--- config.mk ---
export PLATFORM = ihp-sg13g2
export DESIGN_NAME = clk_div_prog
export DESIGN_NICKNAME = d
export VERILOG_FILES = /design/src/rtl/clk_div_prog.sv
export SDC_FILE = /design/constraint.sdc
export NUM_CORES = 1
export LEC_CHECK = 0
export BUFFER_PORTS_ARGS = -buffer_cell sg13g2_buf_2
export CORE_ASPECT_RATIO = 1.4
export CORE_UTILIZATION = 60
export CTS_CLUSTER_SIZE = 8
export DETAILED_ROUTE_END_ITERATION = 7
export GPL_ROUTABILITY_DRIVEN = 0
export GPL_TIMING_DRIVEN = 0
export PLACE_DENSITY_LB_ADDON = 0.12
export SKIP_CTS_REPAIR_TIMING = 1
export SLEW_MARGIN = 25
export SYNTH_ARGS = -nofsm -noshare
export SYNTH_HDL_FRONTEND = slang
export SYNTH_SLANG_ARGS = --single-unit
export TNS_END_PERCENT = 100
--- constraint.sdc ---
create_clock -name Ref_Clk -period 2 [get_ports Ref_Clk]
set_input_delay 0.3 -clock Ref_Clk [delete_from_list [all_inputs] [get_ports Ref_Clk]]
set_output_delay 0.3 -clock Ref_Clk [all_outputs]
set_load 0.02 [all_outputs]
--- src/rtl/clk_div_prog.sv ---
// Programmable integer clock divider: pclk = Ref_Clk / N, N in 2..2^RATIO_W-1,
// with glitch-free ratio changes at period boundaries. Optional macro CLK_DIV_LOCK_EN.
module clk_div_prog #(
  parameter int unsigned RATIO_W       = 8,
  parameter int unsigned DEFAULT_RATIO = 20,
  parameter int unsigned LOCK_PERIODS  = 4
) (
  input  logic               Ref_Clk,
  input  logic               rst,
  input  logic [RATIO_W-1:0] div_ratio,
  input  logic               ratio_load,
  output logic               pclk,
  output logic               pclk_en,
  output logic               ratio_ack,
  output logic               ratio_err,
  output logic               lock
);

  localparam logic [RATIO_W-1:0] DEF_R = RATIO_W'(DEFAULT_RATIO);
  localparam logic [RATIO_W-1:0] MIN_R = RATIO_W'(2);
  localparam logic [RATIO_W-1:0] ONE   = RATIO_W'(1);

  logic [RATIO_W-1:0] act_q, act_d;
  logic [RATIO_W-1:0] cnt_q, cnt_d;
  logic [RATIO_W-1:0] pend_q, pend_d;
  logic               pend_v_q, pend_v_d;
  logic               pclk_q, pclk_d;
  logic               pclk_en_q, pclk_en_d;
  logic               ack_q, ack_d;
  logic               err_det_q, err_det_d;
  logic               err_q, err_d;
  logic               lock_q, lock_d;

  logic               wrap;
  logic               apply;
  logic               clamp;
  logic [RATIO_W:0]   high_len;

  always_comb begin
    wrap      = (cnt_q == act_q - ONE);
    apply     = wrap & pend_v_q;
    cnt_d     = wrap ? '0 : cnt_q + ONE;
    act_d     = apply ? pend_q : act_q;
    // high phase length follows the ratio of the period cnt_d belongs to
    high_len  = ({1'b0, act_d} + (RATIO_W+1)'(1)) >> 1;
    pclk_d    = ({1'b0, cnt_d} < high_len);
    pclk_en_d = wrap;
    ack_d     = apply;

    clamp     = (div_ratio < MIN_R);
    pend_d    = pend_q;
    pend_v_d  = pend_v_q & ~apply;
    if (ratio_load) begin
      pend_d   = clamp ? MIN_R : div_ratio;
      pend_v_d = 1'b1;
    end
    err_det_d = ratio_load & clamp;
    err_d     = err_det_q;
  end

`ifdef CLK_DIV_LOCK_EN
  localparam int unsigned PW = (LOCK_PERIODS > 0) ? $clog2(LOCK_PERIODS + 1) : 1;
  localparam logic [PW-1:0] LP_MAX = PW'(LOCK_PERIODS);

  logic [PW-1:0] per_cnt_q, per_cnt_d;
  logic          run_q;

  // the wrap on the release edge only starts the first period, so it is not counted
  always_comb begin
    per_cnt_d = per_cnt_q;
    if (apply) begin
      per_cnt_d = '0;
    end else if (wrap && run_q && (per_cnt_q != LP_MAX)) begin
      per_cnt_d = per_cnt_q + PW'(1);
    end
    lock_d = (per_cnt_d == LP_MAX);
  end

  always_ff @(posedge Ref_Clk) begin
    if (!rst) begin
      per_cnt_q <= '0;
      run_q     <= 1'b0;
    end else begin
      per_cnt_q <= per_cnt_d;
      run_q     <= 1'b1;
    end
  end
`else
  always_comb begin
    lock_d = 1'b1;
  end
`endif

  always_ff @(posedge Ref_Clk) begin
    if (!rst) begin
      act_q     <= DEF_R;
      cnt_q     <= DEF_R - ONE;
      pend_q    <= MIN_R;
      pend_v_q  <= 1'b0;
      pclk_q    <= 1'b0;
      pclk_en_q <= 1'b0;
      ack_q     <= 1'b0;
      err_det_q <= 1'b0;
      err_q     <= 1'b0;
      lock_q    <= 1'b0;
    end else begin
      act_q     <= act_d;
      cnt_q     <= cnt_d;
      pend_q    <= pend_d;
      pend_v_q  <= pend_v_d;
      pclk_q    <= pclk_d;
      pclk_en_q <= pclk_en_d;
      ack_q     <= ack_d;
      err_det_q <= err_det_d;
      err_q     <= err_d;
      lock_q    <= lock_d;
    end
  end

  assign pclk      = pclk_q;
  assign pclk_en   = pclk_en_q;
  assign ratio_ack = ack_q;
  assign ratio_err = err_q;
  assign lock      = lock_q;

endmodule
--- ihp-sg13g2_excerpts/config.mk ---
# Excerpt of ihp-sg13g2/config.mk
# A value set with ?= is a default, which the design's own settings replace.
export DONT_USE_CELLS += \
sg13g2_lgcp_1 \
sg13g2_sighold \
sg13g2_slgcp_1 \
sg13g2_dfrbp_2
export MIN_ROUTING_LAYER    ?= Metal2
export MAX_ROUTING_LAYER    ?= Metal5
--- ihp-sg13g2_excerpts/tech.lef ---
# Excerpt of ihp-sg13g2/lef/sg13g2_tech.lef
LAYER Metal1
  TYPE ROUTING ;
  DIRECTION HORIZONTAL ;
  PITCH 0.42 ;
  WIDTH 0.16 ;
END Metal1
LAYER Metal2
  TYPE ROUTING ;
  DIRECTION VERTICAL ;
  PITCH 0.48 ;
  WIDTH 0.20 ;
END Metal2
LAYER Metal3
  TYPE ROUTING ;
  DIRECTION HORIZONTAL ;
  PITCH 0.42 ;
  WIDTH 0.20 ;
END Metal3
LAYER Metal4
  TYPE ROUTING ;
  DIRECTION VERTICAL ;
  PITCH 0.48 ;
  WIDTH 0.20 ;
END Metal4
LAYER Metal5
  TYPE ROUTING ;
  DIRECTION HORIZONTAL ;
  PITCH 0.42 ;
  WIDTH 0.20 ;
END Metal5
# Excerpt of ihp-sg13g2/lef/sg13g2_stdcell.lef
SITE CoreSite
  CLASS CORE ;
  SIZE 0.48 BY 3.78 ;
END CoreSite
--- ihp-sg13g2_excerpts/setRC.tcl ---
# Excerpt of ihp-sg13g2/setRC.tcl
# Resistance in kohm and capacitance in pF, per um of wire. Final timing uses extracted values instead.
set_layer_rc -layer Metal2 -resistance 2.53519E-03 -capacitance 1.69121E-04
set_layer_rc -layer Metal3 -resistance 1.54329E-03 -capacitance 1.82832E-04
set_layer_rc -layer Metal4 -resistance 6.31424E-04 -capacitance 1.66454E-04
set_layer_rc -layer Metal5 -resistance 6.84051E-04 -capacitance 8.57431E-05
set_wire_rc -signal -resistance 2.07259E-03 -capacitance 1.73072E-04
set_wire_rc -clock -resistance 2.48603E-03 -capacitance 1.44812E-04
--- ihp-sg13g2_excerpts/cells.lib ---
/* Excerpt of the cell library that the flow read, with its values unchanged. It holds, for a
   selection of cell families, the type with the most total area after synthesis of run 1. Some
   cells of the worst setup path after layout of run 1 are included. Some of that path's arcs have
   their delay table, with only the index points near the path's slews and loads. Where several
   tables fit an arc's edges, the slowest sets its delay; tables that set no delay on this path are
   left out. The other tables are samples, cut to their first index points. Everything else is left
   out. */
/* ihp-sg13g2/lib/sg13g2_stdcell_typ_1p20V_25C.lib */
library (sg13g2_stdcell_typ_1p20V_25C) {
  delay_model : table_lookup;
  capacitive_load_unit (1,pf);
  leakage_power_unit : "1pW";
  time_unit : "1ns";
  voltage_unit : "1V";
  nom_temperature : 25;
  nom_voltage : 1.2;
  operating_conditions (sg13g2_stdcell_typ_1p20V_25C) {
    process : 1;
    temperature : 25;
    voltage : 1.2;
  }
  lu_table_template (TIMING_DELAY_7x7ds1) {
    variable_1 : input_net_transition;
    variable_2 : total_output_net_capacitance;
  }
  power_lut_template (passive_POWER_7x1ds1) {
    variable_1 : input_transition_time;
  }
  cell (sg13g2_a21oi_1) {
    area : 9.072;
    cell_leakage_power : 114.477;
    pin (Y) {
      direction : "output";
      function : "!((A1*A2)+B1)";
      max_capacitance : 0.3;
    }
    pin (A1) {
      direction : "input";
      capacitance : 0.00301392;
    }
    pin (A2) {
      direction : "input";
      capacitance : 0.00304949;
    }
    pin (B1) {
      direction : "input";
      capacitance : 0.00287829;
    }
  }
  cell (sg13g2_a221oi_1) {
    area : 14.5152;
    pin (Y) {
      direction : "output";
      function : "!((A1*A2)+(B1*B2)+C1)";
      max_capacitance : 0.3;
      timing () {
        related_pin : "A1";
        timing_sense : negative_unate;
        timing_type : combinational;
        when : "(A2 * !B1 * !B2 * !C1)";
        cell_fall (TIMING_DELAY_7x7ds1) {
          index_1 ("0.0966, 0.174");
          index_2 ("0.001, 0.0234");
          values ( \
            "0.0874307, 0.193523", \
            "0.111719, 0.232021" \
          );
        }
      }
    }
    pin (A1) {
      direction : "input";
      capacitance : 0.00296655;
    }
    pin (A2) {
      direction : "input";
      capacitance : 0.00300247;
    }
    pin (B1) {
      direction : "input";
      capacitance : 0.00292453;
    }
    pin (B2) {
      direction : "input";
      capacitance : 0.00302059;
    }
    pin (C1) {
      direction : "input";
      capacitance : 0.0028559;
    }
  }
  cell (sg13g2_buf_2) {
    area : 9.072;
    pin (X) {
      direction : "output";
      function : "A";
      max_capacitance : 0.6;
      timing () {
        related_pin : "A";
        timing_sense : positive_unate;
        timing_type : combinational;
        cell_fall (TIMING_DELAY_7x7ds1) {
          index_1 ("0.0186, 0.0966");
          index_2 ("0.001, 0.0468");
          values ( \
            "0.0610477, 0.122568", \
            "0.0973287, 0.160149" \
          );
        }
      }
    }
    pin (A) {
      direction : "input";
      capacitance : 0.00261926;
    }
  }
  cell (sg13g2_dfrbpq_1) {
    area : 48.9888;
    cell_leakage_power : 510.516;
    pin (Q) {
      direction : "output";
      function : "IQ";
      max_capacitance : 0.3;
      timing () {
        related_pin : "CLK";
        timing_sense : non_unate;
        timing_type : rising_edge;
        cell_rise (TIMING_DELAY_7x7ds1) {
          index_1 ("0.0186, 0.0966");
          index_2 ("0.001, 0.0234, 0.039");
          values ( \
            "0.156312, 0.221556, 0.264872", \
            "0.193883, 0.259702, 0.303134" \
          );
        }
      }
    }
    pin (CLK) {
      direction : "input";
      capacitance : 0.00276968;
      internal_power () {
        rise_power (passive_POWER_7x1ds1) {
          index_1 ("0.0186, 0.0966");
          values ( \
            "0.0110468, 0.0106605" \
          );
        }
      }
    }
    pin (D) {
      direction : "input";
      capacitance : 0.00141962;
    }
    pin (RESET_B) {
      direction : "input";
      capacitance : 0.00508666;
    }
    ff (IQ,IQN) {
      clear : "RESET_B'";
      clocked_on : "CLK";
      next_state : "D";
    }
  }
  cell (sg13g2_mux2_1) {
    area : 18.144;
    pin (X) {
      direction : "output";
      function : "(!S*A0)+(S*A1)";
      max_capacitance : 0.3;
      timing () {
        related_pin : "S";
        timing_sense : negative_unate;
        timing_type : combinational;
        when : "(A0 * !A1)";
        cell_fall (TIMING_DELAY_7x7ds1) {
          index_1 ("0.0186, 0.0966");
          index_2 ("0.001, 0.0234");
          values ( \
            "0.138607, 0.204684", \
            "0.171992, 0.237997" \
          );
        }
      }
    }
    pin (A0) {
      direction : "input";
      capacitance : 0.00278055;
    }
    pin (A1) {
      direction : "input";
      capacitance : 0.00288461;
    }
    pin (S) {
      direction : "input";
      capacitance : 0.00505031;
    }
  }
  cell (sg13g2_nand2_1) {
    area : 7.2576;
    cell_leakage_power : 81.2456;
    pin (Y) {
      direction : "output";
      function : "!(A*B)";
      max_capacitance : 0.3;
    }
    pin (A) {
      direction : "input";
      capacitance : 0.00288593;
    }
    pin (B) {
      direction : "input";
      capacitance : 0.00297812;
    }
  }
  cell (sg13g2_nand2_2) {
    area : 10.8864;
    pin (Y) {
      direction : "output";
      function : "!(A*B)";
      max_capacitance : 0.6;
      timing () {
        related_pin : "A";
        timing_sense : negative_unate;
        timing_type : combinational;
        cell_fall (TIMING_DELAY_7x7ds1) {
          index_1 ("0.0966, 0.174, 0.3294");
          index_2 ("0.001, 0.0468, 0.078");
          values ( \
            "0.0486642, 0.169885, 0.237191", \
            "0.0604594, 0.205843, 0.277278", \
            "0.0763355, 0.262417, 0.345925" \
          );
        }
      }
    }
    pin (A) {
      direction : "input";
      capacitance : 0.00559162;
    }
    pin (B) {
      direction : "input";
      capacitance : 0.00571313;
    }
  }
  cell (sg13g2_nor3_1) {
    area : 9.072;
    pin (Y) {
      direction : "output";
      function : "!(A+B+C)";
      max_capacitance : 0.3;
      timing () {
        related_pin : "C";
        timing_sense : negative_unate;
        timing_type : combinational;
        cell_rise (TIMING_DELAY_7x7ds1) {
          index_1 ("0.0186, 0.0966");
          index_2 ("0.001, 0.0234, 0.039");
          values ( \
            "0.05497, 0.255903, 0.392517", \
            "0.079928, 0.28532, 0.42247" \
          );
        }
      }
    }
    pin (A) {
      direction : "input";
      capacitance : 0.00301098;
    }
    pin (B) {
      direction : "input";
      capacitance : 0.00302226;
    }
    pin (C) {
      direction : "input";
      capacitance : 0.00289876;
    }
  }
  cell (sg13g2_o21ai_1) {
    area : 9.072;
    cell_leakage_power : 126.64;
    pin (Y) {
      direction : "output";
      function : "!((A1+A2)*B1)";
      max_capacitance : 0.3;
    }
    pin (A1) {
      direction : "input";
      capacitance : 0.00337155;
    }
    pin (A2) {
      direction : "input";
      capacitance : 0.0033406;
    }
    pin (B1) {
      direction : "input";
      capacitance : 0.00320963;
    }
  }
  cell (sg13g2_xor2_1) {
    area : 14.5152;
    cell_leakage_power : 184.817;
    pin (X) {
      direction : "output";
      function : "(A^B)";
      max_capacitance : 0.3;
    }
    pin (A) {
      direction : "input";
      capacitance : 0.00574527;
    }
    pin (B) {
      direction : "input";
      capacitance : 0.00513561;
    }
  }
}
== Use of the excerpt's cells after synthesis of run 1 ==
{| class="wikitable"
|+ Instances and area
! cell type !! number !! total area (um2)
|-
| dfrbpq_1 || 31 || 1518.7
|-
| nand2_1 || 41 || 297.6
|-
| a21oi_1 || 23 || 208.7
|-
| xor2_1 || 11 || 159.7
|-
| o21ai_1 || 14 || 127.0
|-
| mux2_1 || 6 || 108.9
|-
| a221oi_1 || 5 || 72.6
|-
| nor3_1 || 5 || 45.4
|-
| buf_2 || 2 || 18.1
|-
| nand2_2 || 1 || 10.9
|-
| types not in the excerpt (22) || 97 || 947.0
|-
| total || 236 || 3514.4
|}

== Slew, load and delay along the final worst setup path of run 1 ==
Extracted parasitics: loads include the wires, and delays are computed at the effective capacitance, not at the whole load.

* Path kind: reg2reg
* Clock arrival at the launching flip-flop: 0.2106 ns

{| class="wikitable"
|+ Arcs
! cell type !! arc !! edge in and out !! input wire delay (ns) !! input slew (ns) !! output load (pF) !! arc delay (ns)
|-
| dfrbpq_1 || CLK -> Q || rise -> rise || 0.0000 || 0.0354 || 0.0025 || 0.1687
|-
| buf_1 || A -> X || rise -> rise || 0.0000 || 0.0224 || 0.0135 || 0.0879
|-
| buf_1 || A -> X || rise -> rise || 0.0001 || 0.0630 || 0.0406 || 0.1823
|-
| nand2_2 || A -> Y || rise -> fall || 0.0003 || 0.1705 || 0.0157 || 0.1061
|-
| nor3_1 || C -> Y || fall -> rise || 0.0001 || 0.0801 || 0.0058 || 0.1185
|-
| a221oi_1 || A1 -> Y || rise -> fall || 0.0001 || 0.1153 || 0.0032 || 0.1040
|-
| buf_2 || A -> X || fall -> fall || 0.0000 || 0.0818 || 0.0130 || 0.1067
|-
| nor4_2 || C -> Y || fall -> rise || 0.0002 || 0.0337 || 0.0166 || 0.1899
|-
| buf_1 || A -> X || rise -> rise || 0.0003 || 0.1972 || 0.0112 || 0.1388
|-
| buf_1 || A -> X || rise -> rise || 0.0002 || 0.0583 || 0.0070 || 0.0843
|-
| mux2_1 || S -> X || rise -> fall || 0.0001 || 0.0386 || 0.0034 || 0.1541
|-
| a21o_1 || B1 -> X || fall -> fall || 0.0000 || 0.0364 || 0.0040 || 0.1062
|-
| a221oi_1 || C1 -> Y || fall -> rise || 0.0000 || 0.0299 || 0.0070 || 0.1100
|-
| o21ai_1 || A1 -> Y || rise -> fall || 0.0001 || 0.1526 || 0.0080 || 0.1204
|}

* Data arrival time: 1.9900 ns
* Required time: 2.0808 ns
* Setup slack: 0.0908 ns

==> impl_metrics.py, run 1 <==
metrics = {
    "outcome": {
        "status": "finished clean",
    },
    "setup_path": {
        "critical_path.reg2reg.startpoint": "cnt_q[1]",
        "crit_start": "cnt_q[1]",
        "crit_path_frequent_cell": "sg13g2_buf_1",
        "timing.critical_path.cells": "buf_1 -> buf_1 -> nand2_2 -> nor3_1 -> a221oi_1 -> buf_2 -> nor4_2 -> buf_1 -> buf_1 -> mux2_1 -> a21o_1 -> a221oi_1 -> o21ai_1",
        "worstSetupEndpointType": "register",
        "timing.critical_path.buf_inv": 5,
        "timing.critical_path.fanout_max": 8,
        "crit_path_top_delay_cell": "sg13g2_nor4_2",
        "startpoint_types": "register",
        "cp_data_required_time_ns": 2.08,
        "cp.arrival_ns": 1.99,
        "delay_heaviest_family_cp": "buffers and inverters",
        "critical_path.max_stage_delay_ns": 0.19,
        "timing_worst_setup_path_type": "reg -> reg",
    },
    "floorplanning": {
        "io-pin-count": 16,
        "tapcell.inserted": 0,
        "initial_core_util_pct": 62.85,
        "die_area_mm2": 0.01252,
        "core.rowCount": 23,
        "die_h_um": 125.6,
        "dieWidth_um": 99.69,
        "area_of_the_core_mm2": 0.005592,
    },
    "clock_tree": {
        "clk_pin_slew_ns": 0.04,
        "cts_made_buffers": 9,
        "htree_levels": 3,
        "tritoncts": "done",
        "master_cell_of_the_clock_root_buffer": "sg13g2_buf_4",
        "cts_num_sinks": 31,
        "clock_tree.buffer_depth": 2,
        "worst_skew_pair.late_latency_ns": 0.21,
    },
    "pwr": {
        "net-switching-power_uw": 584.0,
        "static-leakage-power_nw": 106.9,
        "vdd_ir_drop_max_uv": 3276,
        "share_clk_of_total_power_pct": 14.7,
        "finalPower_mw": 2.056,
        "pwr-share-comb_pct": 37.7,
        "power.switching_fraction_pct": 28.40,
        "power.sequential.fraction_pct": 47.6,
        "cell_internal_pwr_mw": 1.472,
        "power.density_cell_area_mw_per_mm2": 486.7,
    },
    "synth": {
        "mean_cell_area_of_the_mapped_netlist_um2": 14.89,
        "ys_top_cells_by_area": "sg13g2_dfrbpq_1 (43%), sg13g2_nand2_1 (8.5%), sg13g2_a21oi_1 (5.9%)",
        "yosys_most_used_dff": "sg13g2_dfrbpq_1",
        "synthMostInstantiatedCell": "sg13g2_nand2_1",
        "sequential_cell_area_fraction_in_the_yosys_report_pct": 43.21,
        "postSynthCellCount": 236,
        "ys_top_cells_by_count": "sg13g2_nand2_1 (41), sg13g2_dfrbpq_1 (31), sg13g2_a21oi_1 (23)",
        "ffs_latches_synth": 31,
        "netlist.area_leader.share_pct": 43.21,
        "yosys.cell_types.count": 32,
        "synth_top_area_cell": "sg13g2_dfrbpq_1",
        "yosysWarnings": 1,
        "synthesis.area_mm2": 0.003514,
    },
    "detailed_routing": {
        "metal2Wirelength_um": 3564,
        "vias_per_cell": 5.891,
        "wire_length_per_cell_after_detailed_routing_um": 20.50,
        "vias": 1838,
        "drt_first_iter_violations": 119,
        "drt-pass1-iter-count": 4,
        "drc_markers": 0,
        "finalWirelength_um": 6396,
        "metal4_length_um": 555,
        "wl_metal3_um": 2236,
        "antenna_violating_nets_post_route": 0,
    },
    "cells_and_area": {
        "utilization_pct": 75.57,
        "layout.filler_cells": 260,
        "insertedDiodeCount": 0,
        "layout_cell_share_with_drive_strength_beyond_1_pct": 13.14,
        "multi_input_comb_area_mm2": 0.001813,
        "flow.area_growth_from_synthesis_pct": 20.24,
        "layoutNonFillerInstCount": 312,
        "design.final.nets": 324,
        "regArea_mm2": 0.001520,
    },
    "sta": {
        "tightest_pin_transition_ns": 0.3122,
        "max_transition_margin_pct": 87.55,
        "final_period_minus_worst_setup_slack_ns": 1.909,
        "fin_worst_skew_ns": 0.004001,
        "drv_fanout": 0,
        "worst_hold_slack_ns": 0.1927,
        "totalNegativeSetupSlack_ns": 0,
        "setup-violations-final": 0,
        "timing.fmax_ghz": 0.5238,
        "drv_slew": 0,
        "timing.final.crit_share_pct": 95.46,
        "report.final.hold_viol_count": 0,
    },
    "global_routing": {
        "overflow": 0,
        "grt_start_max_net_pins": 9,
        "grt_pass1_wl_um": 10500,
        "global_route.usage.total_pct": 7.739,
        "grt_pass1_vias": 1724,
        "grt_antenna_before_repair": 0,
    },
    "placement": {
        "numPortBuffers": 14,
        "dp.final_hpwl_um": 4884,
        "dp.cells": 294,
    },
    "worst_hold_path": {
        "hold_path.startpoint": "rst",
        "min-delay-path-class": "in -> reg",
    },
    "flow_run": {
        "drv.max_cap_violation_count": 0,
    },
}
## routing by layer
metal | global-route usage [%] | vias up | part of all wire [%]
Metal1 | - | 961 | -
Metal3 | 9.601 | 88 | 35
Metal2 | 22.43 | 786 | 56
Metal5 | 0 | - | 0.63
Metal4 | 0.2648 | 3 | 8.7
## per-stage QoR
stage / setup WS (ns) / area [µm²]
floorplan: 0.4616 / 3732
global placement: 0.1508 / 3859
detailed placement: -0.1664 / 3961
CTS: -0.2021 / 4097
global route: -0.06003 / 4226
finish: 0.09082 / 4226
## sequential cells by signal, summed over array words and instances (netlist names)
name / count
lock: 1
pclk: 1
cnt_q: 8
pclk_en: 1
ratio_err: 1
act_q: 8
pend_q: 8
pend_v_q: 1
ratio_ack: 1
err_d: 1
## final timing paths
check                                 end  slack [ns]  depth (start not counted)
worst max register to register       pclk        0.09                         13
worst min-delay path                 lock        0.19                          1
worst max-delay path                 pclk        0.09                         13
worst min register to register  ratio_err        0.27                          1
## power by group through the flow
stage	clock network [mW]	registers, mW	logic, mW
floorplan	0	0.989	0.506
global placement	0	0.982	0.646
detailed placement	0	0.984	0.684
CTS	0.311	0.976	0.692
global route	0.335	0.985	0.861
finish	0.302	0.979	0.776
## cell families after synthesis
family	Yosys count	share of synthesized area (%)
flops	31	43.21
mux	6	3.098
other cells	1	0.2065
buf+inv	24	5.214
compound gates	46	12.96
simple gates	113	29.12
xor+xnor	15	6.195
## final cells by class
| class | instances | area share [%] |
|---|---|---|
| inverters | 9 | 1.159 |
| plain buffers | 14 | 2.834 |
| flip-flops and latches | 31 | 35.98 |
| clock buffers | 9 | 3.091 |
| multi-input cells | 180 | 42.89 |
| repair buffers | 37 | 8.587 |
| clock inverters | 1 | 0.1288 |
| tie cells | 31 | 5.324 |
## cell usage in the layout (no fill, tap or decap), types with 3 or more instances in the layout
cell / instances
sg13g2_or2_1: 3
sg13g2_nand2_1: 40
sg13g2_xor2_1: 11
sg13g2_dfrbpq_1: 30
sg13g2_a21oi_1: 23
sg13g2_mux2_1: 6
sg13g2_nor4_1: 4
sg13g2_nand3_1: 10
sg13g2_tiehi: 31
sg13g2_buf_1: 26
sg13g2_nand2b_1: 6
sg13g2_buf_2: 20
sg13g2_a221oi_1: 5
sg13g2_nor3_1: 5
sg13g2_nand3b_1: 3
sg13g2_o21ai_1: 14
sg13g2_and2_1: 4
sg13g2_xnor2_1: 4
sg13g2_inv_1: 10
sg13g2_buf_4: 12
sg13g2_nor2_1: 17
sg13g2_or4_1: 4
sg13g2_and4_1: 3
(Power assumes the default switching activity.)
==> run 2: changes to the inputs <==
Settings changed: CORE_UTILIZATION 60 to 50.
==> run 2 against run 1 <==
Net effect:
- worst setup slack gained 0.051 ns
- sequential cell count is the same
- via count shrank 1.2%
- power grew 1.5%
- critical path depth is the same
- fmax grew 2.8%
- sequential share of layout area grew 0.13 points
- combinational power grew 2.6%
- worst hold slack lost 0.011 ns
- first-iteration DRC count shrank 24%
- largest power group unchanged
==> impl_metrics.py, run 2 (same netlist as run 1, synthesis figures left out) <==
metrics = {
    "detailed_routing": {
        "vias": 1816,
        "drt-pass1-iter-count": 4,
        "vias_per_cell": 5.821,
        "finalWirelength_um": 6569,
        "antenna_violating_nets_post_route": 0,
        "wire_length_per_cell_after_detailed_routing_um": 21.05,
        "drc_markers": 0,
        "drt_first_iter_violations": 90,
    },
    "outcome": {
        "status": "finished clean",
    },
    "clock_tree": {
        "cts_made_buffers": 9,
        "cts_num_sinks": 31,
        "tritoncts": "done",
        "master_cell_of_the_clock_root_buffer": "sg13g2_buf_4",
        "htree_levels": 3,
        "clock_tree.buffer_depth": 2,
        "worst_skew_pair.late_latency_ns": 0.22,
        "clk_pin_slew_ns": 0.04,
    },
    "pwr": {
        "power.switching_fraction_pct": 28.95,
        "pwr-share-comb_pct": 38.2,
        "power.density_cell_area_mw_per_mm2": 496.1,
        "finalPower_mw": 2.086,
        "power.sequential.fraction_pct": 46.8,
        "vdd_ir_drop_max_uv": 2744,
        "net-switching-power_uw": 603.9,
        "cell_internal_pwr_mw": 1.482,
        "share_clk_of_total_power_pct": 15.0,
        "static-leakage-power_nw": 168.6,
    },
    "cells_and_area": {
        "fin_area_mm2": 0.004206,
        "reg.largest.list": "act_q: 8 flops, cnt_q: 8 flops, pend_q: 8 flops",
        "insertedDiodeCount": 0,
        "flow.area_growth_from_synthesis_pct": 19.67,
        "final_common_cell": "sg13g2_nand2_1",
        "layout_cell_share_with_drive_strength_beyond_1_pct": 13.78,
        "design.final.nets": 324,
        "most-common-layout-cells": "sg13g2_nand2_1 (41), sg13g2_dfrbpq_1 (31), sg13g2_tiehi (31)",
    },
    "flow_run": {
        "drv.max_cap_violation_count": 0,
    },
    "sta": {
        "fin_worst_skew_ns": 0.004532,
        "drv_slew": 0,
        "timing.final.crit_share_pct": 92.90,
        "drv_fanout": 0,
        "totalNegativeSetupSlack_ns": 0,
        "timing.fmax_ghz": 0.5382,
        "worst_hold_slack_ns": 0.1820,
        "tightest_pin_transition_ns": 0.2495,
        "setup-violations-final": 0,
        "report.final.hold_viol_count": 0,
        "final_period_minus_worst_setup_slack_ns": 1.858,
        "max_transition_margin_pct": 90.05,
    },
    "setup_path": {
        "timing_worst_setup_path_type": "reg -> reg",
        "worstSetupEndpointType": "register",
        "timing.critical_path.fanout_max": 8,
        "cp_data_required_time_ns": 2.10,
        "startpoint_types": "register",
        "cp.arrival_ns": 1.95,
    },
    "global_routing": {
        "grt_pass1_vias": 1735,
        "overflow": 0,
        "grt_start_max_net_pins": 9,
        "grt_antenna_before_repair": 0,
        "global_route.usage.total_pct": 6.865,
        "grt_pass1_wl_um": 10440,
    },
    "floorplanning": {
        "die_h_um": 134.2,
        "dieWidth_um": 105.9,
        "tapcell.inserted": 0,
        "initial_core_util_pct": 52.71,
        "io-pin-count": 16,
        "die_area_mm2": 0.01421,
        "area_of_the_core_mm2": 0.006668,
        "core.rowCount": 25,
    },
    "placement": {
        "dp.final_hpwl_um": 5014,
        "numPortBuffers": 14,
        "place_area_mm2": 0.003961,
    },
    "worst_hold_path": {
        "min-delay-path-class": "in -> reg",
    },
}
-- run 2: metrics by stage --
step / utilization (%) / setup slack, ns / std cells
floorplan: - / 0.4616 / 266
global placement: 57.88 / 0.1155 / 280
detailed placement: 59.40 / -0.2453 / 294
CTS: 61.44 / -0.2560 / 304
global route: 63.07 / -0.001565 / 312
finish: 63.07 / 0.1420 / 312
-- run 2: power by group through the flow --
| stage | registers [mW] | logic [mW] | clock network [mW] |
|---|---|---|---|
| final | 0.977 | 0.796 | 0.313 |
| after global routing | 0.982 | 0.873 | 0.355 |
| after CTS | 0.976 | 0.704 | 0.324 |
| after detailed placement | 0.985 | 0.701 | 0 |
| after global placement | 0.983 | 0.659 | 0 |
| after floorplan | 0.989 | 0.506 | 0 |
-- run 2: final timing paths --
| path | from | end | slack (ns) | cells past startpoint |
|---|---|---|---|---|
| setup / recovery | act_q[3] | pclk | 0.14 | 13 |
| hold / removal | rst | lock | 0.18 | 1 |
| hold reg to reg | err_d | ratio_err | 0.26 | 1 |
| setup reg to reg | act_q[3] | pclk | 0.14 | 13 |
-- run 2: critical path, cell delays in order (launching register included) --
cell and delay (ns):
sg13g2_dfrbpq_1 0.17, sg13g2_buf_4 0.07, sg13g2_buf_2 0.12, sg13g2_nor4_2 0.13, sg13g2_buf_2 0.13, sg13g2_xor2_1 0.11
sg13g2_a221oi_1 0.12, sg13g2_nor4_2 0.16, sg13g2_buf_2 0.13, sg13g2_buf_1 0.09, sg13g2_mux2_1 0.16, sg13g2_a21o_1 0.11
sg13g2_a221oi_1 0.13, sg13g2_o21ai_1 0.11
-- run 2: final cells by class --
type                            instances  area, µm²
Timing Repair Buffer                   36      337.5
Fill cell                             372       2462
Tie cell                               31      225.0
Inverter                                9      48.99
Buffer                                 15      134.3
Sequential cell                        31       1519
Clock buffer                            9      130.6
Multi-Input combinational cell        180       1805
Clock inverter                          1      5.443
-- run 2: routing by layer --
| layer | global-route usage [%] | routed length (µm) | vias to the layer above |
|---|---|---|---|
| Metal1 | - | - | 958 |
| Metal2 | 19.19 | 3929 | 815 |
| Metal3 | 9.387 | 2397 | 43 |
| Metal4 | 0 | 242 | 0 |
| Metal5 | 0 | 0 | - |
==> run 3: changes to the inputs <==
Settings changed: MAX_ROUTING_LAYER set to Metal4.
==> run 3 against run 2 <==
Net effect:
- critical path depth unchanged
- largest cell class unchanged
- via count up 1.9%
- combinational power about the same
- die area unchanged
- utilization about the same
- fmax down 0.68%
- clock power about the same
==> impl_metrics.py, run 3 (same netlist as run 1, synthesis figures left out) <==
metrics = {
    "clock_tree": {
        "worst_skew_pair.late_latency_ns": 0.23,
        "clock_tree.buffer_depth": 2,
        "htree_levels": 3,
        "master_cell_of_the_clock_root_buffer": "sg13g2_buf_4",
        "clk_pin_slew_ns": 0.04,
        "cts_num_sinks": 31,
        "tritoncts": "done",
        "cts_made_buffers": 9,
    },
    "cells_and_area": {
        "design.final.nets": 324,
        "regArea_mm2": 0.001519,
        "layout_cell_share_with_drive_strength_beyond_1_pct": 13.46,
        "reg.largest.list": "act_q: 8 flops, cnt_q: 8 flops, pend_q: 8 flops",
        "flow.area_growth_from_synthesis_pct": 19.62,
        "most-common-layout-cells": "sg13g2_nand2_1 (41), sg13g2_dfrbpq_1 (31), sg13g2_tiehi (31)",
        "layoutNonFillerInstCount": 312,
        "insertedDiodeCount": 0,
        "layout.filler_cells": 373,
        "fin_area_mm2": 0.004204,
        "multi_input_comb_area_mm2": 0.001805,
        "final_common_cell": "sg13g2_nand2_1",
    },
    "detailed_routing": {
        "vias_per_cell": 5.933,
        "drc_markers": 0,
        "highest_layer": "Metal4",
        "metal2Wirelength_um": 3842,
        "wl_metal3_um": 2450,
        "antenna_violating_nets_post_route": 0,
        "finalWirelength_um": 6602,
        "metal4_length_um": 309,
        "vias": 1851,
        "wire_length_per_cell_after_detailed_routing_um": 21.16,
        "drt_first_iter_violations": 98,
        "drt-pass1-iter-count": 4,
    },
    "pwr": {
        "power.density_cell_area_mw_per_mm2": 496.2,
        "finalPower_mw": 2.086,
        "static-leakage-power_nw": 168.5,
        "vdd_ir_drop_max_uv": 2767,
    },
    "setup_path": {
        "worst-r2r-cell-count": 13,
        "crit_start": "cnt_q[2]",
        "cp_data_required_time_ns": 2.10,
        "critical_path.reg2reg.startpoint": "cnt_q[2]",
        "startpoint_types": "register",
        "worstSetupEndpointType": "register",
        "cp.arrival_ns": 1.97,
        "timing_worst_setup_path_type": "reg -> reg",
        "register_to_register_setup_slack_ns": 0.13,
        "timing.critical_path.fanout_max": 8,
        "crit_end": "pclk",
        "worstReg2RegEnd": "pclk",
    },
    "floorplanning": {
        "initial_core_util_pct": 52.71,
        "tapcell.inserted": 0,
        "area_of_the_core_mm2": 0.006668,
        "dieWidth_um": 105.9,
        "io-pin-count": 16,
        "core.rowCount": 25,
        "die_area_mm2": 0.01421,
        "die_h_um": 134.2,
    },
    "sta": {
        "fin_worst_skew_ns": 0.005571,
        "report.final.hold_viol_count": 0,
        "tightest_pin_transition_ns": 0.2597,
        "timing.fmax_ghz": 0.5345,
        "max_transition_margin_pct": 89.64,
        "drv_slew": 0,
        "drv_fanout": 0,
        "timing.final.crit_share_pct": 93.54,
        "final_period_minus_worst_setup_slack_ns": 1.871,
        "setup-violations-final": 0,
    },
    "global_routing": {
        "grt_start_max_net_pins": 9,
        "global_route.usage.total_pct": 9.503,
        "overflow": 0,
        "grt_antenna_before_repair": 0,
        "grt_pass1_vias": 1744,
        "grt_pass1_wl_um": 10470,
    },
    "placement": {
        "dp.cells": 294,
        "place_area_mm2": 0.003961,
        "dp.final_hpwl_um": 5014,
        "numPortBuffers": 14,
    },
    "outcome": {
        "status": "finished clean",
    },
    "worst_hold_path": {
        "min-delay-path-class": "in -> reg",
    },
    "flow_run": {
        "drv.max_cap_violation_count": 0,
    },
}
[run 3: how the worst min path moves through the flow]
stage               slack, ns   from   endpoint  depth (start not counted)
CTS                      0.17    rst       lock                          1
global placement         0.25  err_d  ratio_err                          1
detailed placement       0.26  err_d  ratio_err                          1
finish                   0.18    rst       lock                          1
global route             0.15    rst       lock                          1
floorplan                0.25  err_d  ratio_err                          1
[run 3: power breakdown]
part	total, mW	internal [mW]	switching [mW]
combinational	0.794	0.369	0.425
clock	0.314	0.166	0.149
sequential	0.977	0.946	0.0307
[run 3: final cells by class]
| type | count | area share [%] |
|---|---|---|
| repair buffers | 36 | 7.984 |
| inverters | 9 | 1.165 |
| flip-flops and latches | 31 | 36.12 |
| multi-input cells | 180 | 42.94 |
| clock inverters | 1 | 0.1295 |
| tie cells | 31 | 5.352 |
| plain buffers | 15 | 3.194 |
| clock buffers | 9 | 3.107 |
[run 3: metal layers]
metal | vias up | global-route usage (%)
Metal2 | 827 | 19.12
Metal5 | - | -
Metal4 | 0 | 0
Metal3 | 65 | 9.413
Metal1 | 959 | -
[run 3: worst max-delay path, cell delays in order, from the launching register on]
cell	delay (ns)
sg13g2_dfrbpq_1	0.17
sg13g2_buf_2	0.08
sg13g2_buf_1	0.14
sg13g2_nor2b_1	0.14
sg13g2_nor4_1	0.16
sg13g2_a221oi_1	0.07
sg13g2_buf_2	0.11
sg13g2_or4_1	0.20
sg13g2_buf_4	0.11
sg13g2_nor2_2	0.08
sg13g2_buf_8	0.10
sg13g2_a221oi_1	0.07
sg13g2_a221oi_1	0.20
sg13g2_o21ai_1	0.11
[run 3: through the flow]
step	setup TNS, ns	hold slack, ns	worst slack (ns)	utilization, %
global placement	0	0.2522	0.1155	57.88
finish	0	0.1803	0.1292	63.05
global route	-0.004661	0.1545	-0.004661	63.05
CTS	-1.686	0.1700	-0.2560	61.44
floorplan	0	0.2490	0.4616	-
detailed placement	-1.613	0.2577	-0.2453	59.40
